[config.mk]
export PLATFORM = asap7
export DESIGN_NAME = huff_enc_ctrl
export DESIGN_NICKNAME = d
export VERILOG_FILES = /design/src/rtl/huff_enc_ctrl.sv
export SDC_FILE = /design/constraint.sdc
export NUM_CORES = 1
export LEC_CHECK = 0
export BUFFER_PORTS_ARGS = -buffer_cell BUFx4_ASAP7_75t_R
export CORE_MARGIN = 1
export CORE_UTILIZATION = 35
export CORNER = BC
export CTS_CLUSTER_DIAMETER = 20
export CTS_CLUSTER_SIZE = 16
export DETAILED_ROUTE_END_ITERATION = 8
export SLEW_MARGIN = 15
export SYNTH_ARGS = -nofsm -noshare
export SYNTH_HDL_FRONTEND = slang
export SYNTH_SLANG_ARGS = --single-unit
[constraint.sdc]
# times in ps, capacitances in fF
create_clock -name Clk -period 410 [get_ports Clk]
set_clock_uncertainty 10 [all_clocks]
set_input_delay 20.5 -clock Clk [delete_from_list [all_inputs] [get_ports Clk]]
set_output_delay 20.5 -clock Clk [all_outputs]
set_load 0.5 [all_outputs]
[src/rtl/huff_enc_ctrl.sv]
// huff_enc_ctrl -- block sequencer for the Huffman encoder core.
//
// Loads BLOCK_LEN symbols from an upstream valid/ready source into the
// encoder. It then enables encoding, packs the encoder's serial bitstream
// MSB-first into bytes, and queues the bytes in a 4-entry FIFO for a
// downstream valid/ready consumer. At block end it pulses Done and reports
// the bit count.
//
// Handshakes: a transfer happens on every rising Clk edge where valid and
// ready are both high. Valid must not depend on ready in the same cycle.
// The encoder side has no backpressure. Enc_re marks each valid Enc_bit.
//
// Optional feature: define HUFF_CTRL_WATCHDOG_EN to build a watchdog over
// ARM/STREAM that aborts the block after TIMEOUT idle cycles.
//
// Ports:
//   Clk, Reset           clock (rising edge), async active-low reset
//   Start                begin a block (only sampled in IDLE)
//   Sym_valid/ready/data upstream symbol channel
//   Enc_en, Enc_wr_en,
//   Enc_data             encoder enable, symbol write strobe, symbol
//   Enc_bit, Enc_re      encoder serial bit and bit-valid
//   Byte_valid/ready/data downstream byte channel (FIFO head)
//   Busy, Done, Bit_count status: not-IDLE, block-end pulse, bits in block
//   Err_ovf, Err_timeout sticky FIFO overflow / watchdog flags
//   Dbg_state            current FSM state
module huff_enc_ctrl #(
    parameter int unsigned BLOCK_LEN = 16,
    parameter int unsigned SYM_W     = 4,
    parameter int unsigned TIMEOUT   = 1023
) (
    input  logic             Clk,
    input  logic             Reset,
    input  logic             Start,
    input  logic             Sym_valid,
    output logic             Sym_ready,
    input  logic [SYM_W-1:0] Sym_data,
    output logic             Enc_en,
    output logic             Enc_wr_en,
    output logic [SYM_W-1:0] Enc_data,
    input  logic             Enc_bit,
    input  logic             Enc_re,
    output logic             Byte_valid,
    input  logic             Byte_ready,
    output logic [7:0]       Byte_data,
    output logic             Busy,
    output logic             Done,
    output logic [15:0]      Bit_count,
    output logic             Err_ovf,
    output logic             Err_timeout,
    output logic [2:0]       Dbg_state
);

    typedef enum logic [2:0] {
        S_IDLE   = 3'd0,
        S_LOAD   = 3'd1,
        S_ARM    = 3'd2,
        S_STREAM = 3'd3,
        S_FLUSH  = 3'd4,
        S_DONE   = 3'd5
    } state_t;

    localparam logic [7:0] SYM_LAST = 8'(BLOCK_LEN - 1);

    state_t      state, state_nxt;
    logic [7:0]  sym_cnt;
    logic [15:0] bit_cnt;
    logic [2:0]  bit_pos;     // bits currently held in shreg (mod 8)
    logic [7:0]  shreg;
    logic        start_go, sym_hs, bit_take, pad_push, byte_push, wd_fire;
    logic [7:0]  push_data;
    logic [2:0]  pad_sh;

    // FIFO storage
    logic [7:0]  fifo_mem [4];
    logic [1:0]  rd_ptr, wr_ptr;
    logic [2:0]  fifo_cnt;
    logic        fifo_full, pop, do_write;

    assign start_go   = (state == S_IDLE) && Start;
    assign Sym_ready  = (state == S_LOAD);
    assign sym_hs     = Sym_valid && Sym_ready;
    assign Enc_en     = (state == S_LOAD) || (state == S_ARM) || (state == S_STREAM);
    assign Busy       = (state != S_IDLE);
    assign Done       = (state == S_DONE);
    assign Dbg_state  = state;

    // The residual k bits sit in the low end of shreg; shift them up by 8-k
    // to left-align them. (0 - k) mod 8 equals 8 - k for k in 1..7.
    assign pad_sh    = 3'd0 - bit_pos;
    assign byte_push = (bit_take && (bit_pos == 3'd7)) || pad_push;
    assign push_data = pad_push ? (shreg << pad_sh) : {shreg[6:0], Enc_bit};

    always_comb begin
        state_nxt = state;
        bit_take  = 1'b0;
        pad_push  = 1'b0;
        case (state)
            S_IDLE:   if (Start) state_nxt = S_LOAD;
            S_LOAD:   if (sym_hs && (sym_cnt == SYM_LAST)) state_nxt = S_ARM;
            S_ARM:    if (Enc_re) begin
                          bit_take  = 1'b1;
                          state_nxt = S_STREAM;
                      end
            S_STREAM: if (Enc_re) bit_take = 1'b1;
                      else        state_nxt = S_FLUSH;
            S_FLUSH:  if (bit_pos != 3'd0)    pad_push  = 1'b1;
                      else if (fifo_cnt == 3'd0) state_nxt = S_DONE;
            S_DONE:   state_nxt = S_IDLE;
            default:  state_nxt = S_IDLE;
        endcase
        if (wd_fire) state_nxt = S_DONE;
    end

    always_ff @(posedge Clk or negedge Reset) begin
        if (!Reset) begin
            state     <= S_IDLE;
            sym_cnt   <= '0;
            bit_cnt   <= '0;
            bit_pos   <= '0;
            shreg     <= '0;
            Enc_wr_en <= 1'b0;
            Enc_data  <= '0;
            Bit_count <= '0;
            Err_ovf   <= 1'b0;
        end else begin
            state     <= state_nxt;
            Enc_wr_en <= sym_hs;
            if (sym_hs) Enc_data <= Sym_data;
            if (start_go) begin
                sym_cnt <= '0;
                bit_cnt <= '0;
                bit_pos <= '0;
                shreg   <= '0;
                Err_ovf <= 1'b0;
            end else begin
                if (sym_hs) sym_cnt <= sym_cnt + 8'd1;
                if (bit_take) begin
                    shreg   <= {shreg[6:0], Enc_bit};
                    bit_pos <= bit_pos + 3'd1;
                    if (bit_cnt != 16'hFFFF) bit_cnt <= bit_cnt + 16'd1;
                end else if (pad_push) begin
                    bit_pos <= '0;
                end
                if (byte_push && fifo_full && !pop) Err_ovf <= 1'b1;
            end
            // Latch on entry so Bit_count is already valid during Done.
            if ((state_nxt == S_DONE) && (state != S_DONE)) Bit_count <= bit_cnt;
        end
    end

    // Byte FIFO. A push while full is accepted only if a pop frees the
    // head slot in the same cycle; otherwise the byte is dropped.
    assign fifo_full  = (fifo_cnt == 3'd4);
    assign Byte_valid = (fifo_cnt != 3'd0);
    assign Byte_data  = fifo_mem[rd_ptr];
    assign pop        = Byte_valid && Byte_ready;
    assign do_write   = byte_push && (!fifo_full || pop);

    always_ff @(posedge Clk or negedge Reset) begin
        if (!Reset) begin
            rd_ptr   <= '0;
            wr_ptr   <= '0;
            fifo_cnt <= '0;
            for (int i = 0; i < 4; i++) fifo_mem[i] <= '0;
        end else if (wd_fire) begin
            rd_ptr   <= '0;
            wr_ptr   <= '0;
            fifo_cnt <= '0;
        end else begin
            if (do_write) begin
                fifo_mem[wr_ptr] <= push_data;
                wr_ptr           <= wr_ptr + 2'd1;
            end
            if (pop) rd_ptr <= rd_ptr + 2'd1;
            fifo_cnt <= fifo_cnt + {2'b00, do_write} - {2'b00, pop};
        end
    end

`ifdef HUFF_CTRL_WATCHDOG_EN
    localparam int unsigned WD_W = $clog2(TIMEOUT + 1);
    logic [WD_W-1:0] wd_cnt;
    logic            wd_run;

    assign wd_run  = (state == S_ARM) || (state == S_STREAM);
    // Fires on the TIMEOUT-th consecutive cycle without Enc_re.
    assign wd_fire = wd_run && !Enc_re && (wd_cnt == WD_W'(TIMEOUT - 1));

    always_ff @(posedge Clk or negedge Reset) begin
        if (!Reset) begin
            wd_cnt      <= '0;
            Err_timeout <= 1'b0;
        end else begin
            if (!wd_run || Enc_re) wd_cnt <= '0;
            else                   wd_cnt <= wd_cnt + 1'b1;
            if (start_go)     Err_timeout <= 1'b0;
            else if (wd_fire) Err_timeout <= 1'b1;
        end
    end
`else
    assign wd_fire     = 1'b0;
    assign Err_timeout = 1'b0;
`endif

endmodule
[asap7_excerpts/config.mk]
# From asap7/config.mk (excerpt)
# The design's config.mk overrides what is set with ?=.
export DONT_USE_CELLS          = *x1p*_ASAP7* *xp*_ASAP7*
export DONT_USE_CELLS          += SDF* ICG*
export IO_PLACER_H             ?= M4
export IO_PLACER_V             ?= M5
export MIN_ROUTING_LAYER       ?= M2
export MIN_CLK_ROUTING_LAYER   ?= M4
export MAX_ROUTING_LAYER       ?= M7
[asap7_excerpts/tech.lef]
# From asap7/lef/asap7_tech_1x_201209.lef (excerpt)
LAYER M2
  TYPE ROUTING ;
  DIRECTION HORIZONTAL ;
  WIDTH 0.018 ;
  PITCH 0.045 0.036 ;
END M2
LAYER M3
  TYPE ROUTING ;
  DIRECTION VERTICAL ;
  PITCH 0.036 ;
  WIDTH 0.018 ;
END M3
LAYER M4
  TYPE ROUTING ;
  DIRECTION HORIZONTAL ;
  PITCH 0.048 ;
  WIDTH 0.024 ;
END M4
LAYER M5
  TYPE ROUTING ;
  DIRECTION VERTICAL ;
  PITCH 0.048 ;
  WIDTH 0.024 ;
END M5
LAYER M6
  TYPE ROUTING ;
  DIRECTION HORIZONTAL ;
  PITCH 0.064 ;
  WIDTH 0.032 ;
END M6
LAYER M7
  TYPE ROUTING ;
  DIRECTION VERTICAL ;
  PITCH 0.064 ;
  WIDTH 0.032 ;
  TYPE ROUTING ;
  DIRECTION VERTICAL ;
END M7
# From asap7/lef/asap7sc7p5t_28_R_1x_220121a.lef (excerpt)
SITE asap7sc7p5t
  CLASS CORE ;
  SIZE 0.054 BY 0.270 ;
END asap7sc7p5t
[asap7_excerpts/setRC.tcl]
# From asap7/setRC.tcl (excerpt)
# kohm/um and fF/um, for estimates until the routed wires are extracted.
set_layer_rc -layer M2 -resistance 4.62311E-02 -capacitance 1.84542E-01
set_layer_rc -layer M3 -resistance 3.63251E-02 -capacitance 1.53955E-01
set_layer_rc -layer M4 -resistance 2.03083E-02 -capacitance 1.89434E-01
set_layer_rc -layer M5 -resistance 1.93005E-02 -capacitance 1.71593E-01
set_layer_rc -layer M6 -resistance 1.18619E-02 -capacitance 1.76146E-01
set_layer_rc -layer M7 -resistance 1.25311E-02 -capacitance 1.47030E-01
set_wire_rc -signal -resistance 3.23151E-02 -capacitance 1.73323E-01
set_wire_rc -clock -resistance 5.13971E-02 -capacitance 1.44549E-01
[asap7_excerpts/cells.lib]
/* An excerpt, not the whole library; the values are those that the flow read. It holds, for a
   selection of cell families, the type with the most total area after synthesis. Some cells of the
   worst setup path after layout are included. Some of that path's arcs have their delay table, in
   full. Of an arc's conditions, only those that set its delay on the path are kept. All files have
   the units and conditions of the first. Other cells, attributes and tables are omitted. */
/* asap7/lib/NLDM/asap7sc7p5t_OA_RVT_FF_nldm_211120.lib.gz */
library (asap7sc7p5t_OA_RVT_FF_nldm_211120) {
  delay_model : table_lookup;
  capacitive_load_unit (1,ff);
  leakage_power_unit : "1pW";
  time_unit : "1ps";
  voltage_unit : "1V";
  nom_temperature : 0;
  nom_voltage : 0.77;
  operating_conditions (PVT_0P77V_0C) {
    process : 1;
    temperature : 0;
    voltage : 0.77;
  }
  cell (OA21x2_ASAP7_75t_R) {
    area : 0.10206;
    leakage_power () {
      value : 118.393;
    }
    pin (Y) {
      direction : output;
      function : "(A1 * B) + (A2 * B)";
    }
    pin (A1) {
      direction : input;
      capacitance : 0.618357;
    }
    pin (A2) {
      direction : input;
      capacitance : 0.64849;
    }
    pin (B) {
      direction : input;
      capacitance : 0.636321;
    }
  }
}
/* asap7/lib/NLDM/asap7sc7p5t_SIMPLE_RVT_FF_nldm_211120.lib.gz */
library (asap7sc7p5t_SIMPLE_RVT_FF_nldm_250407) {
  lu_table_template (delay_template_7x7) {
    variable_1 : input_net_transition;
    variable_2 : total_output_net_capacitance;
  }
  cell (FAx1_ASAP7_75t_R) {
    area : 0.20412;
    pin (CON) {
      direction : output;
      function : "(!A * !B) + (!A * !CI) + (!B * !CI)";
      timing () {
        related_pin : "CI";
        timing_sense : negative_unate;
        timing_type : combinational;
        when : "(!A * B)";
        cell_rise (delay_template_7x7) {
          index_1 ("5, 10, 20, 40, 80, 160, 320");
          index_2 ("0.72, 1.44, 2.88, 5.76, 11.52, 23.04, 46.08");
          values ( \
            "13.4748, 17.357, 24.9282, 39.8634, 69.5852, 128.93, 247.564", \
            "14.9002, 18.8075, 26.4331, 41.4159, 71.1427, 130.533, 249.192", \
            "17.9819, 21.8717, 29.5052, 44.5427, 74.3594, 133.754, 252.422", \
            "23.0376, 27.7676, 35.8551, 50.8996, 80.7694, 140.195, 258.893", \
            "29.8491, 36.0523, 46.5197, 63.7903, 93.7402, 153.196, 271.911", \
            "39.5308, 47.439, 60.9668, 83.2717, 119.301, 179.353, 298.026", \
            "53.6574, 63.7387, 81.1901, 110.409, 157.159, 230.078, 350.627" \
          );
        }
      }
    }
    pin (SN) {
      direction : output;
      function : "(A * B * !CI) + (A * !B * CI) + (!A * B * CI) + (!A * !B * !CI)";
    }
    pin (A) {
      direction : input;
      capacitance : 2.04328;
    }
    pin (B) {
      direction : input;
      capacitance : 2.24198;
    }
    pin (CI) {
      direction : input;
      capacitance : 1.65129;
    }
  }
  cell (NAND2x1_ASAP7_75t_R) {
    area : 0.08748;
    cell_leakage_power : 73.0228;
    leakage_power () {
      value : 73.0228;
    }
    pin (Y) {
      direction : output;
      function : "(!A) + (!B)";
      timing () {
        related_pin : "B";
        timing_sense : negative_unate;
        timing_type : combinational;
        cell_fall (delay_template_7x7) {
          index_1 ("5, 10, 20, 40, 80, 160, 320");
          index_2 ("0.72, 1.44, 2.88, 5.76, 11.52, 23.04, 46.08");
          values ( \
            "5.07962, 6.60964, 9.56679, 15.401, 26.994, 50.1675, 96.4414", \
            "6.2146, 8.04685, 11.0664, 16.9149, 28.5445, 51.6913, 98.0291", \
            "7.52647, 9.95867, 13.8238, 19.9753, 31.6101, 54.7895, 101.113", \
            "9.01385, 12.2779, 17.3905, 25.3686, 37.7962, 60.9974, 107.375", \
            "10.4924, 14.7092, 21.5665, 32.2384, 48.427, 73.4517, 119.847", \
            "11.2839, 16.9624, 26.0131, 40.2937, 61.8858, 94.5008, 144.766", \
            "10.0819, 17.6799, 29.8127, 48.5209, 77.6413, 121.129, 186.739" \
          );
        }
      }
    }
    pin (A) {
      direction : input;
      capacitance : 1.07898;
    }
    pin (B) {
      direction : input;
      capacitance : 1.08055;
    }
  }
  cell (OR3x1_ASAP7_75t_R) {
    area : 0.08748;
    pin (Y) {
      direction : output;
      function : "(A) + (B) + (C)";
      timing () {
        related_pin : "C";
        timing_sense : positive_unate;
        timing_type : combinational;
        cell_rise (delay_template_7x7) {
          index_1 ("5, 10, 20, 40, 80, 160, 320");
          index_2 ("0.72, 1.44, 2.88, 5.76, 11.52, 23.04, 46.08");
          values ( \
            "10.8984, 13.0172, 16.9539, 24.597, 39.7322, 69.8969, 130.182", \
            "12.4113, 14.5187, 18.4588, 26.1108, 41.2496, 71.4242, 131.708", \
            "14.7393, 16.8763, 20.8382, 28.5118, 43.6501, 73.8288, 134.117", \
            "17.8005, 19.9272, 23.8788, 31.6035, 46.7855, 76.967, 137.253", \
            "21.6084, 23.808, 27.7813, 35.4523, 50.6587, 80.9471, 141.223", \
            "25.9716, 28.3187, 32.3584, 40.0004, 55.161, 85.4312, 145.828", \
            "30.2897, 32.9938, 37.2937, 44.9949, 60.1858, 90.4715, 150.883" \
          );
        }
      }
    }
    pin (A) {
      direction : input;
      capacitance : 0.653695;
    }
    pin (B) {
      direction : input;
      capacitance : 0.613187;
    }
    pin (C) {
      direction : input;
      capacitance : 0.646268;
    }
  }
}
/* asap7/lib/NLDM/asap7sc7p5t_SEQ_RVT_FF_nldm_220123.lib */
library (asap7sc7p5t_SEQ_RVT_FF_nldm_220123) {
  cell (DFFASRHQNx1_ASAP7_75t_R) {
    area : 0.37908;
    leakage_power () {
      value : 190.671;
    }
    pin (QN) {
      direction : output;
      function : "IQN";
    }
    pin (CLK) {
      direction : input;
      capacitance : 0.503152;
    }
    pin (D) {
      direction : input;
      capacitance : 0.623429;
    }
    pin (RESETN) {
      direction : input;
      capacitance : 0.802909;
    }
    pin (SETN) {
      direction : input;
      capacitance : 1.16446;
    }
    ff (IQN,IQNN) {
      clear : "!SETN";
      clocked_on : "CLK";
      next_state : "!D";
      preset : "!RESETN";
    }
  }
}
# Cells and area after synthesis, for the excerpt's cell types
# synth_cell_usage
cell	n	area_um2
DFFASRHQNx1	99	37.529
NAND2x1	78	6.823
OA21x2	47	4.797
OR3x1	12	1.050
FAx1	1	0.204
other types (33)	319	28.781
total	556	79.184

# Slew, load and delay along the final worst setup path
# Loads are pin plus wire capacitance. Wire resistance can move a delay away from a plain table lookup.
# layout_launch
path_kind	register -> register
launch_clk_at_ps	48.6
# layout_path_arcs
cell	arc	edge_in_out	wire_delay_in_ps	in_slew_ps	fanout	load_fF	arc_delay_ps	t_out_ps
DFFASRHQNx1	CLK->QN	rise->rise	0.0	19.5	16	12.73	79.3	128.0
AND3x1	B->Y	rise->rise	0.7	86.3	3	2.80	33.7	162.3
OR3x1	C->Y	rise->rise	0.2	22.4	14	10.10	39.5	202.0
AND4x1	C->Y	rise->rise	1.5	65.7	2	3.24	36.8	240.3
AO21x1	B->Y	rise->rise	0.1	26.4	2	2.41	19.6	260.0
NAND2x1	B->Y	rise->fall	0.1	18.1	1	1.82	10.5	270.7
FAx1	CI->CON	fall->rise	0.1	13.9	1	1.18	18.6	289.4
XNOR2x2	A->Y	rise->fall	0.1	30.4	1	1.09	29.3	318.8
XNOR2x2	B->Y	fall->rise	0.1	8.1	1	0.82	20.2	339.1
# layout_capture
arrival_time_ps	339.2
t_required_ps	436.5
path_slack_ps	97.3

==> results list <==
- Transition time of the tightest slew-check pin: 208 ps
- The most common cell in the synthesized netlist is DFFASRHQNx1.
- After synthesis, the largest area contributor takes up 47.4% of total cell area.
* Power Density: 13000 mW/mm2
* Antenna violation net count after detailed routing: 0
- The die is 17.0 um wide.
* Remaining global-route overflow: 0
* Worst EP arrival: 339 ps
* Fraction of layout cells with a size suffix above 1: 30.8%
- Synthesis instantiated 38 different standard cells from the library.
- Worst path most repeated cell: XNOR2x2
- Synth Instances: 556
* Worst Setup Slack, final: 97.3 ps
- Outcome: finished, final reports clean
* Sum of net half-perimeters after detailed placement: 1.04 mm
- CTS Buf Count: 9
- The final hold violation count is 0.
- Compared with the post-synthesis result, the final layout area differs by 15.5%.
* Clock latency on the worst-skew pair: 51 ps
- After synthesis, flip-flops and latches occupy 47.4% of the total area.
* Number of placement rows: 55
- Library cell occupying the most area in the post-synthesis netlist: DFFASRHQNx1
- Setup total negative slack on the finished layout was measured at 0 ps.
- Post-route clock period utilization: 76.3%
* Number of violations reported at the end of detailed-routing iteration 0: 181
- Maximum number of pins on one net before global-route repair: 100
* Final nets: 709
- I/O Buffers: 48
* Top cell family by delay on the critical path: simple AND/OR/NAND/NOR gates
* Slew headroom: 34.9%
- Number of placed I/O pins: 50
- The filler cells instantiated in the layout total 1063.
- For this run, the top clock speed supported by timing is 3200 MHz.
* Worst hold slack across all endpoints: 2.94 ps
- Summing over every cut layer, the via total after detailed routing is 5329.
* Number of global-route vias before repair: 4991
* Longest Clk Path Bufs: 2
- Synth Flop Type: DFFASRHQNx1
* Maximum fanout count along the critical path: 16
* Worst slack after detailed placement: 101 ps
- Average detailed-routed wire length per instance: 1.85 um
- Clock input transition at the sequential cells of the worst setup and hold paths: 22 ps
* Cell with the biggest individual delay on the critical path: DFFASRHQNx1
- Across the VDD grid, the largest voltage drop is 3.26 mV.
* CTS sink count: 99
- The total count of max-transition violations in the final report is 0.
* Sum of buffers and inverters on the critical path: 0
- Kind of end point of the critical path: flip-flop
* Yosys reg bits: 99
- TritonCTS built the clock tree.
* First-pass iteration count of the detailed router: 4
* Required time of the critical path: 437 ps
- Gp weighted congestion: 0.538
- Proportion of synthesized flip-flops having asynchronous set or reset: 100%
* Overall die area: 290 um2
- Largest cells by area after synthesis: DFFASRHQNx1, NAND2x1, OA21x2
- For this run, the total global-route usage over all layers was measured as 6.56%.
* Minimum clock period: 313 ps
* Unrepaired setup endpoints after global routing: false
- Cells fill 41.0% of the core in the end.
* Setup violation total in the final timing report: 0
* Residual DRC: 0
- CTS root buffer: BUFx4
* Critical Path Max Stage Delay: 79 ps
- The first global-routing pass estimated 2.44 mm of wire.
* DR vias/cell: 6.57
- The repair_antennas step left the layout with diodes totalling 0.
* WS Path Type: reg -> reg
- The tool flagged a number of max-cap violations equal to 0.
- The worst setup path is launched from a flip-flop.
* Total Wirelength: 1.50 mm
- Sorting the synthesized cells by how often they occur yields DFFASRHQNx1, NAND2x1, INVx1.
- The tightest min-delay check is of the in -> async type.
- In this run the cell area of the synthesized design comes to 79.2 um2.
- The critical path goes through AND3x1 > OR3x1 > AND4x1 > AO21x1 > NAND2x1 > FAx1 > XNOR2x2 > XNOR2x2.
- The die is 17.0 um tall.
- In this run the number of H-tree levels came out at 3.
* Leakage dissipation: 46.1 nW
* Warnings from Yosys: 1
* Effective utilization at floorplan: 35.5%
- The core region is 223 um2.
- Post-synthesis average cell area: 0.142 um2
## logic make-up after synthesis
family	count (synthesis)	synth area share, %
and+or+nand+nor	179	20.8
AOI/OAI and AO/OA	153	20.8
buffers and inverters	108	7.88
DFF	99	47.4
xor gates and xnor gates	14	2.84
other	2	0.110
adders and majority gates	1	0.258
## final cells by class
cell class	instances	area, um2	area share, %
Multi-Input combinational cell	347	35.3	38.6
Inverter	73	3.22	3.52
Sequential cell	99	37.5	41.0
Tie cell	100	4.37	4.78
Clock inverter	5	0.452	0.494
Timing Repair Buffer	67	6.28	6.87
Clock buffer	10	1.09	1.20
Tap cell	110	3.21	3.51
## what timing repair did
action                    4_1_cts  5_1_grt
resized for setup               0        0
hold endpoints to repair       22        0
hold buffers                   19        0
setup buffers                   0        0
## worst register-to-register path: cells and delay by family, from the launching register on
kind | cells | stage delay [ps]
AO/OA/AOI/OAI | 1 | 20
flip-flops | 1 | 79
adder cells (fa/ha/maj) | 1 | 19
XOR/XNOR | 2 | 50
AND/OR/NAND/NOR | 4 | 123
## worst paths after layout
kind | slack, ps | cells after the start | endpoint | from
min reg2reg | 33 | 1 | Err_ovf | Err_ovf
max reg2reg | 97 | 8 | fifo_cnt[2] | bit_pos[1]
min | 3 | 2 | Bit_count[6] | Reset
max | 97 | 8 | fifo_cnt[2] | bit_pos[1]
min in group Clk | 3 | 4 | rd_ptr[0] | Byte_ready
max in group asynchronous | 341 | 2 | shreg[2] | Reset
## per-stage QoR
stage          total power, mW  instance area (um2)  cells
2_1_floorplan            0.841                 83.5    654
3_3_place_gp             0.980                 88.6    777
3_5_place_dp             0.987                 88.6    777
4_1_cts                   1.19                 91.5    811
5_1_grt                   1.23                 91.5    811
6_report                  1.19                 91.5    811
## sequential cells by signal, summed over array words and instances (netlist names)
name,flops
Bit_count,16
Dbg_state,3
Enc_data,4
Enc_wr_en,1
Err_ovf,1
bit_cnt,16
bit_pos,3
fifo_cnt,3
fifo_mem,32
rd_ptr,2
shreg,8
sym_cnt,8
wr_ptr,2
## power breakdown
| group | internal, mW | switching, mW | leakage, nW |
|---|---|---|---|
| Sequential | 0.379 | 0.105 | 10.6 |
| Combinational | 0.302 | 0.200 | 34.3 |
| Clock | 0.0724 | 0.127 | 1.18 |
| Total | 0.753 | 0.432 | 46.1 |
## layout by cell type, fill, tap and decap left out, types with 4 or more instances in the layout
| cell | synthesis | final |
|---|---|---|
| OAI21x1 | 15 | 15 |
| OR3x1 | 12 | 12 |
| XNOR2x2 | 11 | 11 |
| AND2x2 | 19 | 19 |
| OA21x2 | 47 | 47 |
| NOR2x1 | 17 | 17 |
| OR4x1 | 7 | 7 |
| DFFASRHQNx1 | 99 | 99 |
| BUFx4 | 0 | 57 |
| AO21x1 | 37 | 37 |
| BUFx2 | 19 | 19 |
| AND3x1 | 15 | 15 |
| NAND2x1 | 78 | 78 |
| OA211x2 | 35 | 35 |
| AND4x1 | 5 | 5 |
| AO221x1 | 6 | 6 |
| TIEHIx1 | 1 | 99 |
| OR5x1 | 4 | 4 |
| OR2x2 | 9 | 9 |
| AOI21x1 | 5 | 5 |
| INVx1 | 72 | 72 |
## routing by layer
| metal | GRT usage [%] | part of all wire [%] | up-vias | wire (um) |
|---|---|---|---|---|
| M4 | 2.36 | 8.8 | 36 | 132 |
| M3 | 13.1 | 50 | 260 | 746 |
| M5 | 1.52 | 1.9 | 0 | 29 |
| M6 | 0 | 0 | 0 | 0 |
| M2 | 15.2 | 40 | 3002 | 593 |
| M7 | 0 | 0 | - | 0 |
| M1 | - | - | 2031 | - |
Note: power is estimated with default switching activity, not from simulation.
